File: src/rtl/wb_lsu_master.sv
// wb_lsu_master
//   Wishbone B4 classic master for the core load/store path. Accepts one
//   byte/half/word load or store at a time, drives byte-lane selects and
//   replicated write data, and returns sign/zero-extended load data.
//   Misalignment, bus error and ack timeout all end in an error response.
//
//   Parameter TIMEOUT : cycles of cyc_o without ack_i/err_i before abort (0 = never)
//
//   Ports
//     clk_i, rst_i          clock, synchronous active-high reset
//     req_*                 core request (valid/ready handshake, we, addr, size,
//                           unsigned, right-aligned write data)
//     resp_*                one-cycle response pulse with error flag and load data
//     cyc_o .. dat_o        Wishbone master outputs (registered)
//     dat_i, ack_i, err_i   Wishbone slave returns
//
//   state | meaning
//   IDLE  | ready for a request
//   BUS   | Wishbone cycle open, waiting for ack/err/timeout
//   RESP  | response pulse on resp_valid_o
module wb_lsu_master #(
    parameter int unsigned TIMEOUT = 255
) (
    input  logic        clk_i,
    input  logic        rst_i,
    input  logic        req_valid_i,
    output logic        req_ready_o,
    input  logic        req_we_i,
    input  logic [31:0] req_addr_i,
    input  logic [1:0]  req_size_i,
    input  logic        req_unsigned_i,
    input  logic [31:0] req_wdata_i,
    output logic        resp_valid_o,
    output logic [31:0] resp_rdata_o,
    output logic        resp_err_o,
    output logic        cyc_o,
    output logic        stb_o,
    output logic        we_o,
    output logic [31:0] adr_o,
    output logic [3:0]  sel_o,
    output logic [31:0] dat_o,
    input  logic [31:0] dat_i,
    input  logic        ack_i,
    input  logic        err_i
);
    localparam int unsigned   CW = (TIMEOUT > 2) ? $clog2(TIMEOUT) : 1;
    localparam logic [CW-1:0] TC = CW'(TIMEOUT - 1);

    typedef enum logic [1:0] {IDLE, BUS, RESP} state_t;

    state_t        state_q, state_d;
    logic [CW-1:0] cnt_q, cnt_d;
    logic [1:0]    off_q, off_d;
    logic [1:0]    size_q, size_d;
    logic          uns_q, uns_d;

    logic          cyc_d, we_d;
    logic [31:0]   adr_d, dat_d;
    logic [3:0]    sel_d;
    logic          rvalid_d, rerr_d;
    logic [31:0]   rdata_d;

    logic          misaligned;
    logic          timed_out;
    logic [3:0]    lane_sel;
    logic [31:0]   wdata_rep;
    logic [7:0]    ld_byte;
    logic [15:0]   ld_half;
    logic [31:0]   load_ext;

    assign req_ready_o = (state_q == IDLE) && !rst_i;
    assign stb_o       = cyc_o;
    assign timed_out   = (TIMEOUT != 0) && (cnt_q == TC);

    assign misaligned = (req_size_i == 2'b11)
                     || ((req_size_i == 2'b01) && req_addr_i[0])
                     || ((req_size_i == 2'b10) && (req_addr_i[1:0] != 2'b00));

    always_comb begin
        lane_sel  = 4'b0000;
        wdata_rep = '0;
        case (req_size_i)
            2'b00: begin
                lane_sel  = 4'b0001 << req_addr_i[1:0];
                wdata_rep = {4{req_wdata_i[7:0]}};
            end
            2'b01: begin
                lane_sel  = req_addr_i[1] ? 4'b1100 : 4'b0011;
                wdata_rep = {2{req_wdata_i[15:0]}};
            end
            2'b10: begin
                lane_sel  = 4'b1111;
                wdata_rep = req_wdata_i;
            end
            default: begin
                lane_sel  = 4'b0000;
                wdata_rep = '0;
            end
        endcase
    end

    // Pick the addressed lane(s) of the returned word, then extend.
    always_comb begin
        ld_byte  = dat_i[7:0];
        case (off_q)
            2'd0:    ld_byte = dat_i[7:0];
            2'd1:    ld_byte = dat_i[15:8];
            2'd2:    ld_byte = dat_i[23:16];
            default: ld_byte = dat_i[31:24];
        endcase
        ld_half  = off_q[1] ? dat_i[31:16] : dat_i[15:0];
        load_ext = dat_i;
        case (size_q)
            2'b00:   load_ext = {{24{~uns_q & ld_byte[7]}}, ld_byte};
            2'b01:   load_ext = {{16{~uns_q & ld_half[15]}}, ld_half};
            default: load_ext = dat_i;
        endcase
    end

    always_comb begin
        state_d  = state_q;
        cnt_d    = cnt_q;
        off_d    = off_q;
        size_d   = size_q;
        uns_d    = uns_q;
        cyc_d    = cyc_o;
        we_d     = we_o;
        adr_d    = adr_o;
        sel_d    = sel_o;
        dat_d    = dat_o;
        rvalid_d = 1'b0;
        rerr_d   = 1'b0;
        rdata_d  = '0;
        case (state_q)
            IDLE: begin
                if (req_valid_i) begin
                    off_d  = req_addr_i[1:0];
                    size_d = req_size_i;
                    uns_d  = req_unsigned_i;
                    if (misaligned) begin
                        state_d  = RESP;
                        rvalid_d = 1'b1;
                        rerr_d   = 1'b1;
                    end else begin
                        state_d = BUS;
                        cnt_d   = '0;
                        cyc_d   = 1'b1;
                        we_d    = req_we_i;
                        adr_d   = {req_addr_i[31:2], 2'b00};
                        sel_d   = lane_sel;
                        dat_d   = req_we_i ? wdata_rep : '0;
                    end
                end
            end
            BUS: begin
                if (err_i || ack_i || timed_out) begin
                    state_d  = RESP;
                    cyc_d    = 1'b0;
                    we_d     = 1'b0;
                    adr_d    = '0;
                    sel_d    = '0;
                    dat_d    = '0;
                    rvalid_d = 1'b1;
                    // err_i wins over ack_i; with neither it was the timeout.
                    rerr_d   = err_i || !ack_i;
                    rdata_d  = (!err_i && ack_i && !we_o) ? load_ext : '0;
                end else begin
                    cnt_d = cnt_q + 1'b1;
                end
            end
            RESP:    state_d = IDLE;
            default: state_d = IDLE;
        endcase
    end

    always_ff @(posedge clk_i) begin
        if (rst_i) begin
            state_q      <= IDLE;
            cnt_q        <= '0;
            off_q        <= '0;
            size_q       <= '0;
            uns_q        <= 1'b0;
            cyc_o        <= 1'b0;
            we_o         <= 1'b0;
            adr_o        <= '0;
            sel_o        <= '0;
            dat_o        <= '0;
            resp_valid_o <= 1'b0;
            resp_err_o   <= 1'b0;
            resp_rdata_o <= '0;
        end else begin
            state_q      <= state_d;
            cnt_q        <= cnt_d;
            off_q        <= off_d;
            size_q       <= size_d;
            uns_q        <= uns_d;
            cyc_o        <= cyc_d;
            we_o         <= we_d;
            adr_o        <= adr_d;
            sel_o        <= sel_d;
            dat_o        <= dat_d;
            resp_valid_o <= rvalid_d;
            resp_err_o   <= rerr_d;
            resp_rdata_o <= rdata_d;
        end
    end
endmodule

File: config.mk
export PLATFORM = ihp-sg13g2
export DESIGN_NAME = wb_lsu_master
export DESIGN_NICKNAME = d
export VERILOG_FILES = /design/src/rtl/wb_lsu_master.sv
export SDC_FILE = /design/constraint.sdc
export NUM_CORES = 1
export LEC_CHECK = 0
export ABC_CLOCK_PERIOD_IN_PS = 3640
export BUFFER_PORTS_ARGS = -buffer_cell sg13g2_buf_4
export CAP_MARGIN = 20
export CORE_ASPECT_RATIO = 1.5
export CORE_UTILIZATION = 40
export CTS_CLUSTER_SIZE = 7
export DETAILED_ROUTE_END_ITERATION = 7
export GPL_TIMING_DRIVEN = 0
export PLACE_DENSITY_LB_ADDON = 0.12
export SYNTH_ARGS = -nofsm -noshare
export SYNTH_HDL_FRONTEND = slang
export SYNTH_SLANG_ARGS = --single-unit
File: constraint.sdc
create_clock -name clk_i -period 3.64 [get_ports clk_i]
set_clock_uncertainty 0.2 [all_clocks]
set_input_delay 0.546 -clock clk_i [delete_from_list [all_inputs] [get_ports clk_i]]
set_output_delay 0.546 -clock clk_i [all_outputs]
set_load 0.01 [all_outputs]
# Yosys cells after proc, flatten, opt, wreduce, memory -nomap -nowiden

Index checks and enable logic that the tools add are counted.

Register bits: 119
Bits in latches: 0
Bits in writable memories: 0
Bits in read-only memories: 0
Input bits: 105
Output and inout bits: 106
Memories kept: 0

Add/subtract/negate cells: 1
$mul: 0
Div/mod/pow operators: 0
Magnitude comparators: 0
Equality and inequality tests: 12
Shifts and indexed selects: 1
Multiplexer cells: 39
Bitwise logic cells: 6
Reduce and logical (&&, ||, !) cells: 25

Operator list:

| cell                                                 | count |
|---|---|
| two-way mux 32 bit                                   | 6 |
| one-hot mux 32 bit (2 select lines)                  | 3 |
| one-hot mux 32 bit (3 select lines)                  | 1 |
| two-way mux 8 bit                                    | 3 |
| one-hot mux 8 bit (3 select lines)                   | 1 |
| two-way mux 16 bit                                   | 1 |
| two-way mux 4 bit                                    | 4 |
| one-hot mux 8 bit (2 select lines)                   | 1 |
| one-hot mux 4 bit (3 select lines)                   | 1 |
| two-way mux 1 bit                                    | 9 |
| adder 8 x 1 -> 8 bit (second input constant)         | 1 |
| equality test 2 x 1 -> 1 bit (second input constant) | 4 |
| equality test 8 bit (second input constant)          | 1 |
| zero test 2 bit                                      | 4 |
| != test 2 bit (second input constant)                | 4 |
| one-hot mux 1 bit (2 select lines)                   | 4 |
| one-hot mux 4 bit (2 select lines)                   | 1 |
| AND reduction 4 bit                                  | 2 |
| equality test 2 bit (second input constant)          | 3 |
| two-way mux 2 bit                                    | 3 |
| logical AND 1 bit                                    | 5 |
| logical OR 1 bit                                     | 5 |
| zero test 1 bit                                      | 4 |
| inverter 1 bit                                       | 4 |
| 6 further kinds                                      | 9 |

# Longest topological paths before layout

Gate-level depths: netlist of run 1.

Depth after elaboration: 7
Gate-level depth with buffers: 9
Mapped depth without buffers: 5

# Least setup slack after synthesis of run 1

OpenSTA, ideal clock, no wires.

Kind: input port to output port
Start: input rst_i
End: output req_ready_o
Data arrival time: 1.131 ns
Data required time: 2.894 ns
Path slack: 1.763 ns
Stages on the path: 4
Path buffers: 3
Cell sequence: buf_1 -> buf_1 -> buf_1 -> nor3_1

Longest elaborated chain between the ends: 2

RTL lines:

| what               | RTL line | text |
|---|---|---|
| start: declaration | 25       | `input logic rst_i,` |
| zero test 1 bit    | 71       | `assign req_ready_o = (state_q == IDLE) && !rst_i;` |
| logical AND 1 bit  | 71       |  |
| end: declaration   | 27       | `output logic req_ready_o,` |

Every way passes these cells.

# Worst setup path in the final report of run 1

Ends and elaborated chain as after synthesis.

==> impl_results.md, run 1 <==
- Clk pwr share: 0.456
- Placed Cells: about 940
- Largest family of logic cells by synthesized area: simple AND/OR/NAND/NOR gates
- Die width: approximately 170 µm
- Crit path kind: primary input to primary output
- Final cell count without fillers: roughly 1000
- First-pass DRT Iterations: 4
- Fin. Hold Viols: 0
- Vias/cell: roughly 5.3
- Largest area contributor in the netlist: dfrbpq_1
- Failing checks: max-fanout violations
- Row cnt: 52
- Post-Syn Area: between 10000 and 15000 µm²
- Internal: 0.00330 W
- Worst endpoint required time: between 2 and 3 ns
- Worst-path clk slew: 0.02 ns
- Wirelength per Cell: 26.2 µm
- GRT Total Usage: 0.0906
- HPWL Detailed: about 22000 µm
- Clock period minus worst slack: about 2.4 ns
- Worst path max stage delay: around 0.20 ns
- Crit. End Element: primary output
- Top cells by area, synth: dfrbpq_1 54%, mux2_1 6.9%, a21oi_1 6.0%, and2_1 4.1%, a21o_1 4.0%
- Arrival @ worst endpoint: roughly 1.7 ns
- Tapcell count: 0
- Antenna violations before repair: 0
- Full die area: 39100 µm²
- Total number of vias: 5316
- RD Place Congestion: between 0.5 and 0.6
- VDD IR max: 4450 µV
- Worst-Margin Slew: 0.336 ns
- Max Slew Vio Count: 0
- Max_cap viols: 0
- CP most frequent cell: buf_1
- # Post-CTS Setup Buffers: 0
- Reg2Reg Setup Slack: ~1.7 ns
- Worst-Skew Late Latency: around 0.36 ns
- Compound-Gate Fraction of Synth Area: 0.151
- Root Buffer: buf_8
- DR iter-0 viols: roughly 340
- Cells after synthesis: between 500 and 600
- Flop pwr share: 0.456
- Nets: between 1000 and 1500
- Max Clk Rate: roughly 410 MHz
- Power per Cell Area: roughly 250 nW/µm²
- Simple-gate area share of the yosys netlist: 0.178
- Final Core Density: 0.623
- I/O Buffers: around 200
- Crit-path cells: buf_1 > buf_1 > buf_1 > buf_1 > buf_1 > buf_1 > nor3_1 > buf_4
- Yosys Warn Count: 1
- P_sw: around 0.00070 W
- Final ANT Viol Nets: 0
- Max-fanout violation count: 1
- Sw Ratio: 0.175
- Clk buf depth: 3
- Vias in the first global route: roughly 5600
- Leak Pwr: between 700 and 800 nW
- Setup TNS: 0 ns
- Share of cells above drive strength 1: 0.281
- RSZ-0062 raised after global routing: no
- Synth Area per Inst: about 18 µm²
- Synth unique cells: 32
- Final worst path period share: 0.669
- Routed wire length: 26200 µm
- Total CTS buffers: between 40 and 50
- CTS sink count: 117
- Global route overflow: 0
- Slew margin rel.: 0.866
- Core ar.: approximately 26000 µm²
- Register bit total from synthesis: ~120
- P&R area growth vs syn: 53.6%
- First-pass GRT wire length: between 30000 and 40000 µm
- XOR/XNOR Fraction of Synth Area: 0
- Yosys top cell area share: 0.545
- Top Ports: between 200 and 250
- CP max-delay cell: buf_1
- Antenna cell count: 0
- Status: finished, violations left
- HP Class: register to register
- CP Max Fanout: 8
- Vert. Die Dim: 234 µm
- Largest net degree at the start of global routing: 17
- Post-CTS sizing: 0
- CTS tree: done
- Htree depth: 5
- Register area share after synthesis: 0.545
- Hold_buf cts: 0
- Drc violations: 0
- Fraction of synthesized area in multiplexers: 0.0690
- Initial Util: 0.406
- Combinational Power Share: 0.088
- Final setup fails: 0
- CP Launch Type: primary input
[power by group through the flow]
stage | Sequential (W) | Combinational [W] | Clock [W]
after floorplan | 0.00184 | 0.000171 | 0
after global placement | 0.00184 | 0.000335 | 0
after detailed placement | 0.00184 | 0.000352 | 0
after CTS | 0.00182 | 0.000354 | 0.00184
after global routing | 0.00183 | 0.000385 | 0.00192
final | 0.00182 | 0.000354 | 0.00183
[through the flow]
| stage | area (µm²) | hold WS [ns] | setup slack [ns] | total power (W) |
|---|---|---|---|---|
| finish | 16200 | 0.108 | 1.21 | 0.00400 |
| global route | 16200 | 0.118 | 1.07 | 0.00413 |
| CTS | 16200 | 0.110 | 1.20 | 0.00402 |
| detailed placement | 14600 | 0.104 | 1.20 | 0.00219 |
| global placement | 14400 | 0.0992 | 1.49 | 0.00217 |
| floorplan | 11400 | 0.0783 | 1.76 | 0.00201 |
[cells in the mapped netlist]
library cell	count
a221oi_1	8
nor2_2	3
nand2b_2	1
dfrbpq_1	117
buf_8	5
buf_2	8
a22oi_1	24
nor2_1	27
nand3_1	10
o21ai_1	17
buf_16	1
and2_1	48
or4_1	3
inv_2	1
or2_1	3
or3_1	6
nand4_1	2
tiehi	1
nand2_1	57
nor4_1	2
buf_4	4
nor3_1	7
a21o_1	33
nor2b_1	36
buf_1	33
and4_2	1
nand2b_1	5
a21oi_1	70
tielo	1
inv_1	9
nor3_2	3
mux2_1	40
[sequential cells by signal, indices dropped and copies added, names as in the netlist, 2 cells and up]
signal / flops
sel_o: 4
resp_rdata_o: 32
off_q: 2
dat_o: 32
adr_o: 30
state_q: 2
cnt_q: 8
size_q: 2
[cells in the final DEF (no fill, tap or decap)]
cell	instances
nor2b_1	36
buf_4	210
or4_1	3
nor3_1	7
buf_1	66
buf_8	38
inv_2	1
tiehi	117
or2_1	3
nor3_2	3
nor4_1	2
a21oi_1	70
buf_16	17
and4_2	1
nand3_1	10
buf_2	8
nor2_2	3
o21ai_1	17
nand2_1	57
inv_1	20
a21o_1	33
and2_1	48
or3_1	6
dfrbpq_1	117
nand2b_1	5
tielo	2
nand2b_2	1
nand4_1	2
mux2_1	40
nor2_1	27
a22oi_1	24
a221oi_1	8
[kinds of logic (layout without fill, tap and decap cells)]
kind of cell,after synthesis,after routing
other cells,2,119
compound gates,152,152
simple gates,214,214
buf+inv,61,360
flops,117,117
mux,40,40
[layer usage]
layer,GRT usage,share of wire,vias to the layer above,routed length (µm)
Metal5,0,0,-,0
Metal4,0.00350,0.040,0,1050
Metal3,0.141,0.45,135,11800
Metal1,-,-,2820,-
Metal2,0.229,0.51,2361,13400
[final cells by class]
cell class / count / area, µm²
fill: 1304 / 9780
tie: 119 / 864
clock inverter: 11 / 59.9
buffer: 51 / 533
timing repair buffer: 239 / 3230
multi-input combinational: 406 / 4190
clock buffer: 49 / 1500
sequential: 117 / 5730
inverter: 10 / 56.2
[critical path, delay by kind of cell]
family | cells | cell delay (ns)
and+or+nand+nor | 1 | 0.08
buffers and inverters | 7 | 1.05
[path summary, 6_finish.rpt]
| check | cells after the start | to | startpoint |
|---|---|---|---|
| setup / recovery | 8 | req_ready_o | rst_i |
| hold / removal | 1 | adr_o[12]$_SDFFE_PP0P_ | adr_o[12]$_SDFFE_PP0P_ |
| setup reg to reg | 10 | dat_o[6]$_SDFFE_PP0P_ | cnt_q[1]$_SDFFE_PP0P_ |
| hold reg to reg | 1 | adr_o[12]$_SDFFE_PP0P_ | adr_o[12]$_SDFFE_PP0P_ |
No activity file was read; power rests on OpenSTA's default activity.
==> inputs of run 2 (changes only) <==
--- a/config.mk
+++ b/config.mk
@@ -5,7 +5,7 @@
 export SDC_FILE = /design/constraint.sdc
 export NUM_CORES = 1
 export LEC_CHECK = 0
-export ABC_CLOCK_PERIOD_IN_PS = 3640
+export ABC_CLOCK_PERIOD_IN_PS = 2100
 export BUFFER_PORTS_ARGS = -buffer_cell sg13g2_buf_4
 export CAP_MARGIN = 20
 export CORE_ASPECT_RATIO = 1.5
==> constraint.sdc (replaced) <==
create_clock -name clk_i -period 2.1 [get_ports clk_i]
set_clock_uncertainty 0.2 [all_clocks]
set_input_delay 0.315 -clock clk_i [delete_from_list [all_inputs] [get_ports clk_i]]
set_output_delay 0.315 -clock clk_i [all_outputs]
set_load 0.01 [all_outputs]
==> impl_results.md, run 2 (synthesis results as in run 1) <==
- P&R area growth vs syn: 65.6% (was 53.6%)
- FF-to-FF End: dat_o[6]$_SDFFE_PP0P_ (unchanged)
- Final setup fails: 0 (unchanged)
- Total power: 0.00704 W (was 0.00400 W)
- HPWL Detailed: 21500 µm (unchanged)
- Internal: 0.00580 W (was 0.00330 W)
- Tapcell count: 0 (unchanged)
- Fin area: 17400 µm² (was 16200 µm²)
- Fin. Hold Viols: 0 (unchanged)
- Vias/cell: 5.29 (was 5.31)
- Filler cells: 1179 (was 1304)
- R2R Path Start: cnt_q[1]$_SDFFE_PP0P_ (unchanged)
- Arrival @ worst endpoint: 1.95 ns (was 1.69 ns)
- Root Buffer: buf_8 (unchanged)
- Status: finished, violations left (unchanged)
- Max_cap viols: 0 (unchanged)
- Hold path start: req_wdata_i[7] (was adr_o[12]$_SDFFE_PP0P_)
- GRT Total Usage: 0.0981 (was 0.0906)
- CTS tree: done (unchanged)
- Clk buf depth: 3 (unchanged)
- Final critical-path setup slack: 0.158 ns (was 1.21 ns)
- Die width: 167 µm (unchanged)
- DR iter-0 viols: 340 (was 339)
- Clk pwr share: 0.450 (was 0.456)
- Worst-Margin Slew: 0.340 ns (was 0.336 ns)
- P_sw: 0.00124 W (was 0.000700 W)
- Core ar.: 25900 µm² (unchanged)
- Power per Cell Area: 404 nW/µm² (was 248 nW/µm²)
- Dpl ws: 0.112 ns (was 1.20 ns)
- Commonest non-fill, non-tap cell in the layout: buf_4 (unchanged)
- Worst-path clk slew: 0.03 ns (was 0.02 ns)
- Drc violations: 0 (unchanged)
- Crit. End Element: register (was primary output)
- VDD IR max: 6370 µV (was 4450 µV)
- Share of cells above drive strength 1: 0.263 (was 0.281)
- Top Registers: dat_o x32, resp_rdata_o x32, adr_o x30 (unchanged)
- Worst-Skew Late Latency: 0.36 ns (about the same)
- Worst hold stages: 3 (was 1)
- Setup TNS: 0 ns (unchanged)
- First-pass GRT wire length: 43000 µm (was 39600 µm)
- Largest net degree at the start of global routing: 17 (unchanged)
- Full die area: 39100 µm² (unchanged)
- First-pass DRT Iterations: 5 (was 4)
- Leak Pwr: 710 nW (was 753 nW)
- Combinational Power Share: 0.101 (was 0.088)
- Sw Ratio: 0.176 (was 0.175)
- Htree depth: 5 (unchanged)
- Nets: 1176 (was 1098)
- Hold worst-path end: dat_o[7]$_SDFFE_PP0P_ (was adr_o[12]$_SDFFE_PP0P_)
- Vert. Die Dim: 234 µm (unchanged)
- Antenna violations before repair: 0 (unchanged)
- Total CTS buffers: 49 (unchanged)
- Row cnt: 52 (unchanged)
- Vias in the first global route: 5919 (was 5604)
- Max Clk Rate: a little over 500 MHz
- HP Class: primary input to register (was register to register)
- Clock period minus worst slack: around 1.9 ns
- Antenna cell count: 0 (unchanged)
- Max-fanout violation count: 1 (unchanged)
- Worst endpoint required time: 2.11 ns (was 2.89 ns)
- Final worst path period share: 0.925
- R2r worst-path depth: 11 (was 10)
- CP Launch Type: primary input (unchanged)
- Slew margin rel.: 0.865 (was 0.866)
- Most frequent cells in the layout: 210 x buf_4, 117 x dfrbpq_1, 117 x tiehi (unchanged)
- Crit path kind: primary input to register (was primary input to primary output)
- CTS sink count: 117 (unchanged)
- Global route overflow: 0 (unchanged)
- RSZ-0062 raised after global routing: no (unchanged)
- Total number of vias: 5708 (was 5316)
- Final ANT Viol Nets: 0 (unchanged)
- Wirelength per Cell: 26.4 µm (was 26.2 µm)
- CP Max Fanout: 8 (unchanged)
- Top Ports: 211 (unchanged)
- Placed cell areas: 14600 µm² (unchanged)
- Failing checks: max-fanout violations (unchanged)
- Max Slew Vio Count: 0 (unchanged)
- RD Place Congestion: 0.571 (unchanged)
- I/O Buffers: 206 (unchanged)
- Flop pwr share: 0.449 (was 0.456)
- Reg2Reg Setup Slack: 0.19 ns (was 1.66 ns)
- Routed wire length: 28500 µm (was 26200 µm)
- Initial Util: 0.406 (unchanged)
==> run 2: how the worst max path moves through the flow <==
stage / cells after the start / end / from / slack [ns]
after floorplan: 8 / dat_o[6]$_SDFFE_PP0P_ / cnt_q[1]$_SDFFE_PP0P_ / 0.64
after global placement: 5 / req_ready_o / rst_i / 0.42
after detailed placement: 10 / dat_o[6]$_SDFFE_PP0P_ / cnt_q[1]$_SDFFE_PP0P_ / 0.11
after CTS: 10 / dat_o[6]$_SDFFE_PP0P_ / cnt_q[1]$_SDFFE_PP0P_ / 0.1
after global routing: 8 / req_ready_o / rst_i / 0.06
final: 11 / dat_o[17]$_SDFFE_PP0P_ / req_size_i[1] / 0.16
==> run 2: per-stage QoR <==
| stage | util | hold slack (ns) | std cells |
|---|---|---|---|
| after floorplan | - | 0.0783 | 703 |
| after global placement | 0.553 | 0.0992 | 909 |
| after detailed placement | 0.563 | 0.104 | 942 |
| after CTS | 0.671 | 0.00221 | 1078 |
| after global routing | 0.672 | 0.0104 | 1080 |
| final | 0.672 | 0.0237 | 1080 |
==> run 2: area by class of cell <==
class,count,area [µm²],share of cell area
tie,119,864,0.0496
timing repair buffer,317,4490,0.258
buffer,51,533,0.0306
sequential,117,5730,0.329
clock buffer,49,1500,0.0863
inverter,10,56.2,0.00323
clock inverter,11,59.9,0.00344
multi-input combinational,406,4190,0.240
==> run 2: power groups by stage <==
| stage | Clock (W) | Combinational, W | Sequential [W] |
|---|---|---|---|
| 2_1_floorplan | 0 | 0.000296 | 0.00319 |
| 3_3_place_gp | 0 | 0.000580 | 0.00318 |
| 3_5_place_dp | 0 | 0.000610 | 0.00318 |
| 4_1_cts | 0.00320 | 0.000704 | 0.00316 |
| 5_1_grt | 0.00333 | 0.000769 | 0.00317 |
| 6_report | 0.00317 | 0.000712 | 0.00316 |
==> run 2: layer usage <==
| layer | share of wire | wire (µm) | track usage |
|---|---|---|---|
| Metal2 | 0.53 | 15100 | 0.259 |
| Metal3 | 0.42 | 12100 | 0.143 |
| Metal4 | 0.044 | 1260 | 0.00444 |
| Metal5 | 0.00095 | 27 | 0 |
==> run 2: worst max-delay path, stage by stage <==
cell and delay [ns]:
buf_4 0.07, buf_2 0.08, buf_1 0.19, inv_2 0.06, buf_1 0.14, nor2_2 0.18
nor2b_1 0.14, buf_2 0.13, a22oi_1 0.08, dlygate4sd3_1 0.41, a221oi_1 0.16
==> run 2: what timing repair did <==
action | in CTS | in global routing
resized for setup | 0 | 1
endpoints found under the hold margin | 71 | 0
hold buffers | 76 | 0
setup buffers | 0 | 2
endpoints found under the setup margin | 0 | 8
